### config.mk
export PLATFORM = asap7
export DESIGN_NAME = display_scan_ctrl
export DESIGN_NICKNAME = d
export VERILOG_FILES = /design/src/rtl/display_scan_ctrl.sv
export SDC_FILE = /design/constraint.sdc
export NUM_CORES = 1
export LEC_CHECK = 0
export ABC_AREA = 1
export BUFFER_PORTS_ARGS = -buffer_cell BUFx2_ASAP7_75t_R
export CORE_MARGIN = 2
export CORE_UTILIZATION = 50
export CORNER = WC
export CTS_BUF_LIST = BUFx4_ASAP7_75t_R
export DETAILED_ROUTE_END_ITERATION = 8
export PLACE_DENSITY = 0.82
export SKIP_CTS_REPAIR_TIMING = 1
export SYNTH_ARGS = -nofsm -noshare
export SYNTH_HDL_FRONTEND = slang
export SYNTH_SLANG_ARGS = --single-unit
### constraint.sdc
# times in ps, capacitances in fF
create_clock -name clock -period 450 [get_ports clock]
set_input_delay 90 -clock clock [delete_from_list [all_inputs] [get_ports clock]]
set_output_delay 90 -clock clock [all_outputs]
set_load 2 [all_outputs]
### src/rtl/display_scan_ctrl.sv
// Four-digit multiplexed 7-segment scanner with per-slot blanking,
// leading-zero suppression and frame-synchronous data update.
module display_scan_ctrl #(
   parameter int TICK_DIV     = 100000,
   parameter int BLANK_CYCLES = 500
) (
   input  logic        clock,
   input  logic        reset,
   input  logic [15:0] digits,
   input  logic [3:0]  dp_mask,
   input  logic [3:0]  digit_en,
   input  logic        lz_suppress,
   input  logic        load,
   output logic [3:0]  an,
   output logic [6:0]  seg,
   output logic        dp,
   output logic        frame_done
);

   localparam int            CW        = (TICK_DIV > 2) ? $clog2(TICK_DIV) : 1;
   localparam logic [CW-1:0] CNT_MAX   = CW'(TICK_DIV - 1);
   localparam logic [CW-1:0] BLANK_LIM = CW'(BLANK_CYCLES);

   typedef enum logic [0:0] {ST_BLANK = 1'b0, ST_DRIVE = 1'b1} state_t;

   state_t        state_r, state_nxt_s;
   logic [CW-1:0] cnt_r, cnt_nxt_s;
   logic [1:0]    idx_r, idx_nxt_s;
   logic          slot_wrap_s, frame_wrap_s;
   logic [15:0]   pend_dig_r, act_dig_r;
   logic [3:0]    pend_dp_r, act_dp_r;
   logic [3:0]    nib_s;
   logic          dp_bit_s;
   logic [3:0]    lz_s;
   logic [3:0]    an_nxt_s, an_r;
   logic [6:0]    seg_nxt_s, seg_r;
   logic          dp_nxt_s, dp_r, frame_done_r;

   function automatic logic [6:0] hex7(input logic [3:0] nib);
      case (nib)
         4'h0:    hex7 = 7'b1000000;
         4'h1:    hex7 = 7'b1111001;
         4'h2:    hex7 = 7'b0100100;
         4'h3:    hex7 = 7'b0110000;
         4'h4:    hex7 = 7'b0011001;
         4'h5:    hex7 = 7'b0010010;
         4'h6:    hex7 = 7'b0000010;
         4'h7:    hex7 = 7'b1111000;
         4'h8:    hex7 = 7'b0000000;
         4'h9:    hex7 = 7'b0010000;
         4'hA:    hex7 = 7'b0001000;
         4'hB:    hex7 = 7'b0000011;
         4'hC:    hex7 = 7'b1000110;
         4'hD:    hex7 = 7'b0100001;
         4'hE:    hex7 = 7'b0000110;
         4'hF:    hex7 = 7'b0001110;
         default: hex7 = 7'b1111111;
      endcase
   endfunction

   // Slot/digit counters and blank/drive state transitions
   always_comb begin
      slot_wrap_s  = (cnt_r == CNT_MAX);
      frame_wrap_s = slot_wrap_s && (idx_r == 2'd3);
      cnt_nxt_s    = slot_wrap_s ? {CW{1'b0}} : cnt_r + CW'(1);
      idx_nxt_s    = slot_wrap_s ? idx_r + 2'd1 : idx_r;
      state_nxt_s  = ST_BLANK;
      case (state_r)
         ST_BLANK: begin
            if (cnt_nxt_s >= BLANK_LIM) state_nxt_s = ST_DRIVE;
            else                        state_nxt_s = ST_BLANK;
         end
         ST_DRIVE: begin
            if (slot_wrap_s) state_nxt_s = ST_BLANK;
            else             state_nxt_s = ST_DRIVE;
         end
         default: state_nxt_s = ST_BLANK;
      endcase
   end

   // Active digit selection, leading-zero detection and output decode
   always_comb begin
      case (idx_r)
         2'd0:    nib_s = act_dig_r[3:0];
         2'd1:    nib_s = act_dig_r[7:4];
         2'd2:    nib_s = act_dig_r[11:8];
         2'd3:    nib_s = act_dig_r[15:12];
         default: nib_s = 4'h0;
      endcase
      dp_bit_s = act_dp_r[idx_r];
      // digit k blanks only if it and every higher digit is zero with no dp
      lz_s[3] = (act_dig_r[15:12] == 4'h0) && !act_dp_r[3];
      lz_s[2] = lz_s[3] && (act_dig_r[11:8] == 4'h0) && !act_dp_r[2];
      lz_s[1] = lz_s[2] && (act_dig_r[7:4] == 4'h0) && !act_dp_r[1];
      lz_s[0] = 1'b0;
      an_nxt_s  = 4'b1111;
      seg_nxt_s = 7'h7F;
      dp_nxt_s  = 1'b1;
      if (state_r == ST_DRIVE) begin
         if (digit_en[idx_r] && !(lz_suppress && lz_s[idx_r])) an_nxt_s = ~(4'b0001 << idx_r);
         else                                                  an_nxt_s = 4'b1111;
         seg_nxt_s = hex7(nib_s);
         dp_nxt_s  = ~dp_bit_s;
      end else begin
         an_nxt_s  = 4'b1111;
         seg_nxt_s = 7'h7F;
         dp_nxt_s  = 1'b1;
      end
   end

   // State, data registers and registered outputs
   always_ff @(posedge clock) begin
      if (reset) begin
         state_r      <= ST_BLANK;
         cnt_r        <= {CW{1'b0}};
         idx_r        <= 2'd0;
         pend_dig_r   <= 16'h0000;
         pend_dp_r    <= 4'h0;
         act_dig_r    <= 16'h0000;
         act_dp_r     <= 4'h0;
         an_r         <= 4'b1111;
         seg_r        <= 7'h7F;
         dp_r         <= 1'b1;
         frame_done_r <= 1'b0;
      end else begin
         state_r      <= state_nxt_s;
         cnt_r        <= cnt_nxt_s;
         idx_r        <= idx_nxt_s;
         an_r         <= an_nxt_s;
         seg_r        <= seg_nxt_s;
         dp_r         <= dp_nxt_s;
         frame_done_r <= frame_wrap_s;
         if (load) begin
            pend_dig_r <= digits;
            pend_dp_r  <= dp_mask;
         end
         // a load on the boundary bypasses pending so this frame gets it
         if (frame_wrap_s) begin
            act_dig_r <= load ? digits  : pend_dig_r;
            act_dp_r  <= load ? dp_mask : pend_dp_r;
         end
      end
   end

   assign an         = an_r;
   assign seg        = seg_r;
   assign dp         = dp_r;
   assign frame_done = frame_done_r;

endmodule

==> results of run 1 <==
-- cell type report --
class | count | area, um^2
well taps | 78 | 2.27
clock inverters | 7 | 1.06
clock buffers | 9 | 0.919
flip-flops and latches | 73 | 21.3
inverters | 50 | 2.26
fillers | 559 | 47.5
multi-input cells | 328 | 32.0
repair buffers | 63 | 4.78
-- layer usage --
metal	part of all wire, %	track usage (%)
M4	9.3	2.56
M6	0	0
M7	0	0
M2	45	13.6
M5	1.5	1.30
M3	44	10.1
-- logic make-up (layout without fill, tap and decap cells) --
kind of cell / count (synthesis) / count (layout) / share of synthesized area (%)
compound gates: 87 / 87 / 16.3
xor+xnor: 3 / 3 / 0.841
buf+inv: 71 / 129 / 7.01
flops: 73 / 73 / 37.2
simple gates: 238 / 238 / 38.6
-- synth_stat cells --
master | count | share of area, %
AND3x1 | 32 | 4.9
AOI22x1 | 2 | 0.51
OA21x2 | 25 | 4.5
AND5x1 | 1 | 0.20
BUFx6f | 2 | 0.51
INVx4 | 1 | 0.15
AND2x4 | 2 | 0.51
BUFx2 | 15 | 1.9
XOR2x2 | 3 | 0.84
NOR2x2 | 3 | 0.76
OR3x1 | 17 | 2.6
INVx2 | 1 | 0.10
BUFx3 | 3 | 0.46
INVx1 | 48 | 3.7
AND4x1 | 7 | 1.2
AOI21x1 | 13 | 2.7
NAND2x1 | 50 | 7.6
OA22x2 | 3 | 0.76
BUFx4f | 1 | 0.20
NOR3x1 | 4 | 1.1
NOR2x1 | 78 | 12
OA211x2 | 1 | 0.20
NAND2x2 | 1 | 0.25
AO22x1 | 2 | 0.46
DFFHQNx1 | 73 | 37
AND2x2 | 36 | 5.5
AO21x1 | 22 | 3.4
OAI21x1 | 19 | 3.9
NAND3x1 | 7 | 2.0
-- power groups by stage --
stage                     clock network [mW]  logic, mW  registers (mW)
after floorplan                            0     0.0135           0.161
after global placement                     0     0.0173           0.161
after detailed placement                   0     0.0175           0.161
after CTS                             0.0957     0.0176           0.155
after global routing                   0.100     0.0187           0.155
final                                 0.0946     0.0177           0.155
-- flip-flops by register name, summed over array words and instances, names as in the netlist --
name and count:
state_r 1, pend_dig_r 16, idx_r 2, an 4, cnt_r 17, seg 7, dp 1, frame_done 1
act_dp_r 4, pend_dp_r 4, act_dig_r 16
-- metrics by stage --
step | instance area [um^2] | setup slack (ps) | hold slack [ps]
after floorplan | 57.2 | 37.8 | 94.1
after global placement | 62.1 | 7.98 | 96.7
after detailed placement | 62.1 | -2.03 | 97.4
after CTS | 64.0 | -9.13 | 31.4
after global routing | 64.5 | 1.58 | 30.2
final | 64.5 | 19.9 | 33.7
-- path summary, 6_finish.rpt --
path                         end      startpoint
setup / recovery    act_dig_r[8]        cnt_r[7]
hold / removal    pend_dig_r[13]           reset
setup reg to reg    act_dig_r[8]        cnt_r[7]
hold reg to reg   pend_dig_r[11]  pend_dig_r[11]
-- worst register-to-register path, stage by stage, from the launching register on --
cell and delay [ps]:
DFFHQNx1 93, NOR2x1 47, NAND2x1 22, OR3x1 53
NOR3x1 30, BUFx2 75, AND3x1 60, OA21x2 32
==> run_results.csv, run 1 <==
group,metric,value,unit
pwr,pwr-share-seq,57.9,%
routing,detailroute.wirelength.m4,91,um
routing,drt_first_pass_iters,2,
clocking,cts_buffers,9,
global_route,maximum_number_of_pins_on_one_net_before_global_route_repair,37,
global_route,first_pass_grt_wire_length,1610,um
setup_path,worst_path_dominant_cell_family,"simple AND/OR/NAND/NOR gates",
placed_design,placement.io_buffers,40,
setup_path,crit_chain,"NOR2x1 > NAND2x1 > OR3x1 > NOR3x1 > BUFx2 > AND3x1 > OA21x2",
synth,syn_avg_cell_area,0.121,um^2
pwr,leakage,845,nW
timing,timing.final.crit_share,95.6,%
floorplan,initial_core_util,51.1,%
floorplan,fp.dieArea,216,um^2
final_layout,insertedDiodeCount,0,
synth,seq_area_frac_synth,37.2,%
global_route,overflow,0,
setup_path,cp_slowest_cell,"DFFHQNx1",
routing,m3_length,432,um
setup_path,setup.worst_path.end_class,"register",
timing,finalHoldViolations,0,
floorplan,design.portCount,41,
final_layout,final_common_cell,"NOR2x1",
setup_path,worst_ep_required_time,525,ps
global_route,grt_usage,5.61,%
pwr,p_int,197,uW
timing,slew-limit-headroom,66.0,%
timing,slew_of_the_pin_with_the_lowest_slew_margin,109,ps
synth,yosysWarnings,1,
global_route,vias_in_the_first_global_route,3571,
pwr,irDropWorstVdd,1810,uV
synth,synth_area,57.2,um^2
synth,synth_nets,500,
final_layout,finalNonFillerCells,608,
timing,maxClockFrequency,2.32,GHz
pwr,power.share.switching,25.9,%
clocking,ctsLongestPathBuffers,2,
setup_path,worstSetupPathDepth,7,
routing,vias,3860,
setup_path,reg2reg_setup_slack,20,ps
floorplan,placeableCoreArea,112,um^2
final_layout,final_layout_size_suffix_gt1_share,29.4,%
routing,wl_m2,435,um
timing,final-setup-viol-count,0,
pwr,combPwrFrac,6.6,%
final_layout,leading_cell_types_in_the_layout_fill_and_taps_excluded,"78 x NOR2x1, 73 x DFFHQNx1, 58 x BUFx2",
placed_design,placed_cells_incl_taps,586,
timing,setup_tns,0,ps
routing,drt-initial-drc-count,61,
setup_path,cp_data_arrival_time,505,ps
clocking,cts_root_buf,"BUFx4",
final_layout,final_nets,553,
clocking,clkLatencyLatePin,94,ps
pwr,powerDensity,4140,mW/mm^2
run,timing.max_cap.violations,0,
synth,synth_seq_cells,73,
clocking,cts-htree-levels,3,
routing,detail_route.wirelength,975,um
placed_design,post-dp-hpwl,756,um
clocking,numClockSinks,73,
floorplan,placement_rows,39,
synth,synthCells,472,
synth,yosysUniqueCellTypes,29,
pwr,power_switching,69.1,uW
timing,grt_setup_unrepaired,"false",
clocking,cts_tree,"done",
timing,maxSlewViolCount,0,
worst_hold_path,min_path_cells,2,
floorplan,die_width,14.7,um
routing,antenna_violating_nets_post_route,0,
routing,drcViolationCount,0,
clocking,cts.reportedPaths.clkPinSlew,38,ps
setup_path,worstRegToRegCells,7,
worst_hold_path,timing.hold.worst.class,"input pin to register",
routing,route.detailed.vias_per_inst,6.35,
pwr,clock_power_share,35.4,%
setup_path,critical-path-max-stage-delay,93,ps
setup_path,worst-setup-path-type,"register to register",
final_layout,syn_to_final_growth,12.8,%
routing,routed_wire_length_per_instance,1.60,um
floorplan,die_y,14.7,um
setup_path,cp_num_buf_inv,1,
final_layout,layout.core_utilization,57.6,%
setup_path,critical_path.startpoint_type,"register",
timing,finalCriticalPeriod,430,ps
placed_design,routabilityCongestion,0.545,
status,outcome,"finished clean",
setup_path,critical_path.max_fanout,20,
timing,finalClockSkew,7.26,ps
pwr,report.power.total,267,uW
Note: power is estimated with default switching activity, not from simulation.
==> inputs of run 2 (changes only) <==
--- a/config.mk
+++ b/config.mk
@@ -8,11 +8,11 @@
 export ABC_AREA = 1
 export BUFFER_PORTS_ARGS = -buffer_cell BUFx2_ASAP7_75t_R
 export CORE_MARGIN = 2
-export CORE_UTILIZATION = 50
+export CORE_UTILIZATION = 30
 export CORNER = WC
 export CTS_BUF_LIST = BUFx4_ASAP7_75t_R
 export DETAILED_ROUTE_END_ITERATION = 8
-export PLACE_DENSITY = 0.82
+export PLACE_DENSITY_LB_ADDON = 0.2
 export SKIP_CTS_REPAIR_TIMING = 1
 export SYNTH_ARGS = -nofsm -noshare
 export SYNTH_HDL_FRONTEND = slang
==> run 2 against run 1 <==
Routed wire length increased by 13%. Die area up 47%. Clock skew shrank 0.93 ps. Combinational power barely moved. Power fell by 0.26%. Cell count rose by 3.3%. Sequential power about the same. First-iteration DRC count shrank 1.6%. Sequential share of layout area decreased by 0.082 points. Design area rose by 0.25%. Critical endpoint is now seg[1]. Highest routed layer unchanged.
==> run_results.csv, run 2 (same netlist as run 1, synthesis figures left out) <==
group,metric,value,unit
final_layout,syn_to_final_growth,13.1,%
final_layout,final_nets,551,
global_route,grt_usage,4.32,%
timing,postLayoutSetupSlackWorst,18.6,ps
final_layout,largestRegisters,"cnt_r x17, act_dig_r x16, pend_dig_r x16",
timing,timing.final.crit_share,95.9,%
placed_design,post-dp-hpwl,870,um
clocking,clkLatencyLatePin,93,ps
timing,finalClockSkew,6.33,ps
final_layout,largest_register,"cnt_r",
setup_path,worstRegToRegCells,9,
worst_hold_path,timing.hold.worst.class,"input pin to register",
placed_design,routabilityCongestion,0.567,
setup_path,worst-setup-path-type,"register to register",
pwr,report.power.total,266,uW
timing,grt_setup_unrepaired,"false",
floorplan,initial_core_util,30.9,%
routing,wl_m2,511,um
timing,final-setup-viol-count,0,
setup_path,cp_data_arrival_time,503,ps
floorplan,design.portCount,41,
clocking,cts.reportedPaths.clkPinSlew,37,ps
floorplan,fp.dieArea,317,um^2
worst_hold_path,min_path_cells,2,
worst_hold_path,timing.hold.worst.start,"reset",
pwr,irDropWorstVdd,1090,uV
timing,finalCriticalPeriod,431,ps
floorplan,die_y,17.8,um
routing,detailroute.wirelength.m4,60,um
final_layout,post-route-cell-area,64.7,um^2
global_route,overflow,0,
setup_path,critical_path.max_fanout,10,
clocking,cts_tree,"done",
floorplan,die_width,17.8,um
final_layout,leading_cell_types_in_the_layout_fill_and_taps_excluded,"78 x NOR2x1, 73 x DFFHQNx1, 54 x BUFx2",
timing,whs,31.6,ps
timing,slew_of_the_pin_with_the_lowest_slew_margin,106,ps
global_route,maximum_number_of_pins_on_one_net_before_global_route_repair,35,
global_route,first_pass_grt_wire_length,1790,um
routing,vias,3792,
routing,antenna_violating_nets_post_route,0,
clocking,cts_root_buf,"BUFx4",
pwr,leakage,847,nW
setup_path,critical_path.startpoint_type,"register",
clocking,ctsLongestPathBuffers,2,
final_layout,insertedDiodeCount,0,
placed_design,cell_area_after_placement,62.8,um^2
routing,drt-initial-drc-count,60,
clocking,cts-htree-levels,3,
setup_path,worst_ep_required_time,521,ps
timing,maxClockFrequency,2.32,GHz
timing,setup_tns,0,ps
status,outcome,"finished clean",
routing,detail_route.wirelength,1110,um
global_route,vias_in_the_first_global_route,3642,
timing,finalHoldViolations,0,
placed_design,placement.io_buffers,40,
clocking,numClockSinks,73,
routing,drcViolationCount,0,
pwr,powerDensity,4120,mW/mm^2
setup_path,setup.worst_path.end_class,"register",
final_layout,flip_flop_count_of_the_largest_register_all_copies_and_words_added,17,
clocking,cts_buffers,9,
placed_design,place_worst_setup_slack,-4.56,ps
final_layout,final_layout_size_suffix_gt1_share,29.5,%
routing,drt_first_pass_iters,2,
timing,slew-limit-headroom,67.0,%
routing,m3_length,492,um
setup_path,crit_start,"idx_r[0]",
floorplan,placement_rows,50,
run,timing.max_cap.violations,0,
final_layout,layout_filler_cell_count,924,
final_layout,final_common_cell,"NOR2x1",
routing,routed_wire_length_per_instance,1.76,um
timing,maxSlewViolCount,0,
setup_path,worstReg2RegStart,"idx_r[0]",
routing,route.detailed.vias_per_inst,6.04,
floorplan,placeableCoreArea,185,um^2
run 2: cell count changes in the layout (fill, tap and decap cells not counted):
cell,before,now
INVx4,2,3
NAND2x1,50,49
BUFx4,9,10
BUFx2,58,54
INVx6,0,1
INVx2,3,4
INVx5,2,1
INVx1,47,46
NAND2x2,1,2
CKINVDCx5p33,2,0
BUFx3,3,5
run 2: layer usage:
| metal | global-route usage, % | vias to the layer above | part of all wire (%) |
|---|---|---|---|
| M1 | - | 1622 | - |
| M6 | 0 | 0 | 0 |
| M3 | 7.79 | 125 | 45 |
| M5 | 1.71 | 0 | 3.6 |
| M2 | 10.2 | 2010 | 46 |
| M7 | 0 | - | 0 |
| M4 | 1.49 | 35 | 5.4 |
run 2: final timing paths:
| kind | slack (ps) | end |
|---|---|---|
| hold / removal | 32 | cnt_r[16] |
| hold reg to reg | 97 | pend_dig_r[11] |
| setup / recovery | 19 | seg[1] |
| setup reg to reg | 19 | seg[1] |
run 2: cell type report:
cell class | count | area, um^2 | area share (%)
Sequential cell | 73 | 21.3 | 32.9
Inverter | 50 | 2.27 | 3.52
Multi-Input combinational cell | 328 | 32.0 | 49.5
Clock inverter | 6 | 0.525 | 0.811
Timing Repair Buffer | 61 | 4.67 | 7.21
Clock buffer | 10 | 1.02 | 1.58
Tap cell | 100 | 2.92 | 4.51
run 2: power breakdown:
part           total (mW)  switching [mW]  internal (mW)
Sequential          0.155         0.00136          0.153
Clock              0.0937          0.0570         0.0367
Combinational      0.0178         0.00849        0.00869
Total               0.266          0.0668          0.199
run 2: per-stage QoR:
stage	utilization, %	instances
after floorplan	-	472
after global placement	33.9	609
after detailed placement	33.9	609
after CTS	34.7	625
after global routing	34.9	628
final	34.9	628
run 2: critical path: stages, from the launching register on:
cell and delay, ps:
DFFHQNx1 112, BUFx6f 50, NAND2x1 30, OA22x2 40
AND2x4 36, INVx2 22, NAND2x1 33, INVx1 19
OR3x1 48, NAND2x1 17
==> inputs of run 3 (changes only) <==
--- a/config.mk
+++ b/config.mk
@@ -13,6 +13,7 @@
 export CTS_BUF_LIST = BUFx4_ASAP7_75t_R
 export DETAILED_ROUTE_END_ITERATION = 8
 export PLACE_DENSITY_LB_ADDON = 0.2
+export SETUP_SLACK_MARGIN = 30.0
 export SKIP_CTS_REPAIR_TIMING = 1
 export SYNTH_ARGS = -nofsm -noshare
 export SYNTH_HDL_FRONTEND = slang
==> run 3 against run 2 <==
Critical path type unchanged. Largest power group unchanged. Register-to-register slack improved by 15 ps. Largest cell class unchanged. Flip-flop and latch count unchanged. Routed wire length increased by 2.6%.
==> run_results.csv, run 3 (same netlist as run 1, synthesis figures left out) <==
group,metric,value,unit
final_layout,finalNonFillerCells,641,
floorplan,placeableCoreArea,185,um^2
final_layout,largest_register,"cnt_r",
setup_path,reg2reg_setup_slack,34,ps
timing,setup_tns,0,ps
floorplan,placement_rows,50,
worst_hold_path,min_path_cells,2,
pwr,leakage,902,nW
placed_design,cell_area_after_placement,62.8,um^2
routing,drcViolationCount,0,
final_layout,final_layout_size_suffix_gt1_share,33.1,%
final_layout,layout.core_utilization,35.9,%
clocking,cts_root_buf,"BUFx4",
placed_design,place_worst_setup_slack,-4.56,ps
clocking,ctsLongestPathBuffers,2,
routing,drt_first_pass_iters,2,
routing,detail_route.wirelength,1130,um
clocking,cts_tree,"done",
timing,grt_setup_unrepaired,"true",
setup_path,critical_path.max_fanout,5,
setup_path,worst_ep_required_time,521,ps
placed_design,placed_cells_incl_taps,609,
clocking,numClockSinks,73,
setup_path,worstReg2RegStart,"idx_r[0]",
final_layout,post-route-cell-area,66.6,um^2
global_route,maximum_number_of_pins_on_one_net_before_global_route_repair,35,
placed_design,routabilityCongestion,0.567,
final_layout,final_nets,564,
floorplan,fp.dieArea,317,um^2
routing,route.detailed.vias_per_inst,6.05,
final_layout,insertedDiodeCount,0,
clocking,clkLatencyLatePin,93,ps
pwr,report.power.total,267,uW
timing,finalClockSkew,6.49,ps
timing,postLayoutSetupSlackWorst,33.9,ps
timing,finalCriticalPeriod,416,ps
timing,maxClockFrequency,2.40,GHz
floorplan,design.portCount,41,
global_route,first_pass_grt_wire_length,1790,um
final_layout,leading_cell_types_in_the_layout_fill_and_taps_excluded,"77 x NOR2x1, 73 x DFFHQNx1, 60 x BUFx2",
worst_hold_path,worst_hold_path_endpoint,"cnt_r[16]",
timing,slew_of_the_pin_with_the_lowest_slew_margin,105,ps
status,outcome,"finished clean",
placed_design,placement.io_buffers,40,
routing,antenna_violating_nets_post_route,0,
floorplan,initial_core_util,30.9,%
routing,drt-initial-drc-count,60,
final_layout,largestRegisters,"cnt_r x17, act_dig_r x16, pend_dig_r x16",
setup_path,worstRegToRegCells,9,
run,timing.max_cap.violations,0,
floorplan,die_width,17.8,um
setup_path,setup.worst_path.end_class,"register",
setup_path,worst-setup-path-type,"register to register",
global_route,overflow,0,
global_route,vias_in_the_first_global_route,3642,
timing,whs,31.0,ps
global_route,grt_usage,4.32,%
setup_path,critical_path.startpoint_type,"register",
pwr,irDropWorstVdd,1090,uV
timing,final-setup-viol-count,0,
timing,timing.final.crit_share,92.5,%
final_layout,syn_to_final_growth,16.4,%
final_layout,final_common_cell,"NOR2x1",
placed_design,post-dp-hpwl,870,um
setup_path,cp_data_arrival_time,487,ps
routing,routed_wire_length_per_instance,1.77,um
final_layout,flip_flop_count_of_the_largest_register_all_copies_and_words_added,17,
setup_path,r2r-end,"seg[5]",
routing,vias,3875,
clocking,cts.reportedPaths.clkPinSlew,37,ps
timing,slew-limit-headroom,67.0,%
timing,finalHoldViolations,0,
worst_hold_path,timing.hold.worst.start,"reset",
timing,maxSlewViolCount,0,
floorplan,die_y,17.8,um
clocking,cts-htree-levels,3,
worst_hold_path,timing.hold.worst.class,"input pin to register",
pwr,powerDensity,4010,mW/mm^2
clocking,cts_buffers,9,
==> run 3: area by class of cell <==
cell class,count,area (um^2)
Multi-Input combinational cell,329,32.7
Clock inverter,6,0.525
Fill cell,919,119
Tap cell,100,2.92
Timing Repair Buffer,73,5.77
Sequential cell,73,21.3
Clock buffer,10,1.02
Inverter,50,2.33
==> run 3: per-layer routing <==
metal | part of all wire [%] | GRT usage (%) | vias up | wire length (um)
M1 | - | - | 1648 | -
M2 | 46 | 10.2 | 2054 | 520
M3 | 45 | 7.79 | 134 | 509
M4 | 5.6 | 1.49 | 37 | 63
M5 | 3.5 | 1.71 | 2 | 40
M6 | 0 | 0 | 0 | 0
M7 | 0 | 0 | - | 0
==> run 3: worst max-delay path, stage by stage (launching register included) <==
cell and delay (ps):
DFFHQNx1 118, BUFx6f 49, NOR2x2 24, NAND2x1 21
AND3x2 52, NAND2x2 28, NAND2x2 31, AND2x2 35
OAI21x1 15, NAND2x1 18
==> run 3: power by group <==
part           internal (mW)  switching, mW  total (mW)
clock                 0.0367         0.0574      0.0941
sequential             0.153        0.00136       0.155
combinational        0.00877        0.00855      0.0180
total                  0.199         0.0673       0.267
==> run 3: how the worst max path moves through the flow <==
| stage | slack, ps | startpoint | cells past startpoint | endpoint |
|---|---|---|---|---|
| floorplan | 38 | cnt_r[0] | 9 | state_r |
| global placement | 4 | idx_r[0] | 6 | act_dig_r[3] |
| detailed placement | -5 | idx_r[0] | 6 | act_dig_r[5] |
| CTS | -9 | idx_r[0] | 6 | act_dig_r[5] |
| global route | 20 | idx_r[0] | 9 | seg[5] |
| finish | 34 | idx_r[0] | 9 | seg[5] |
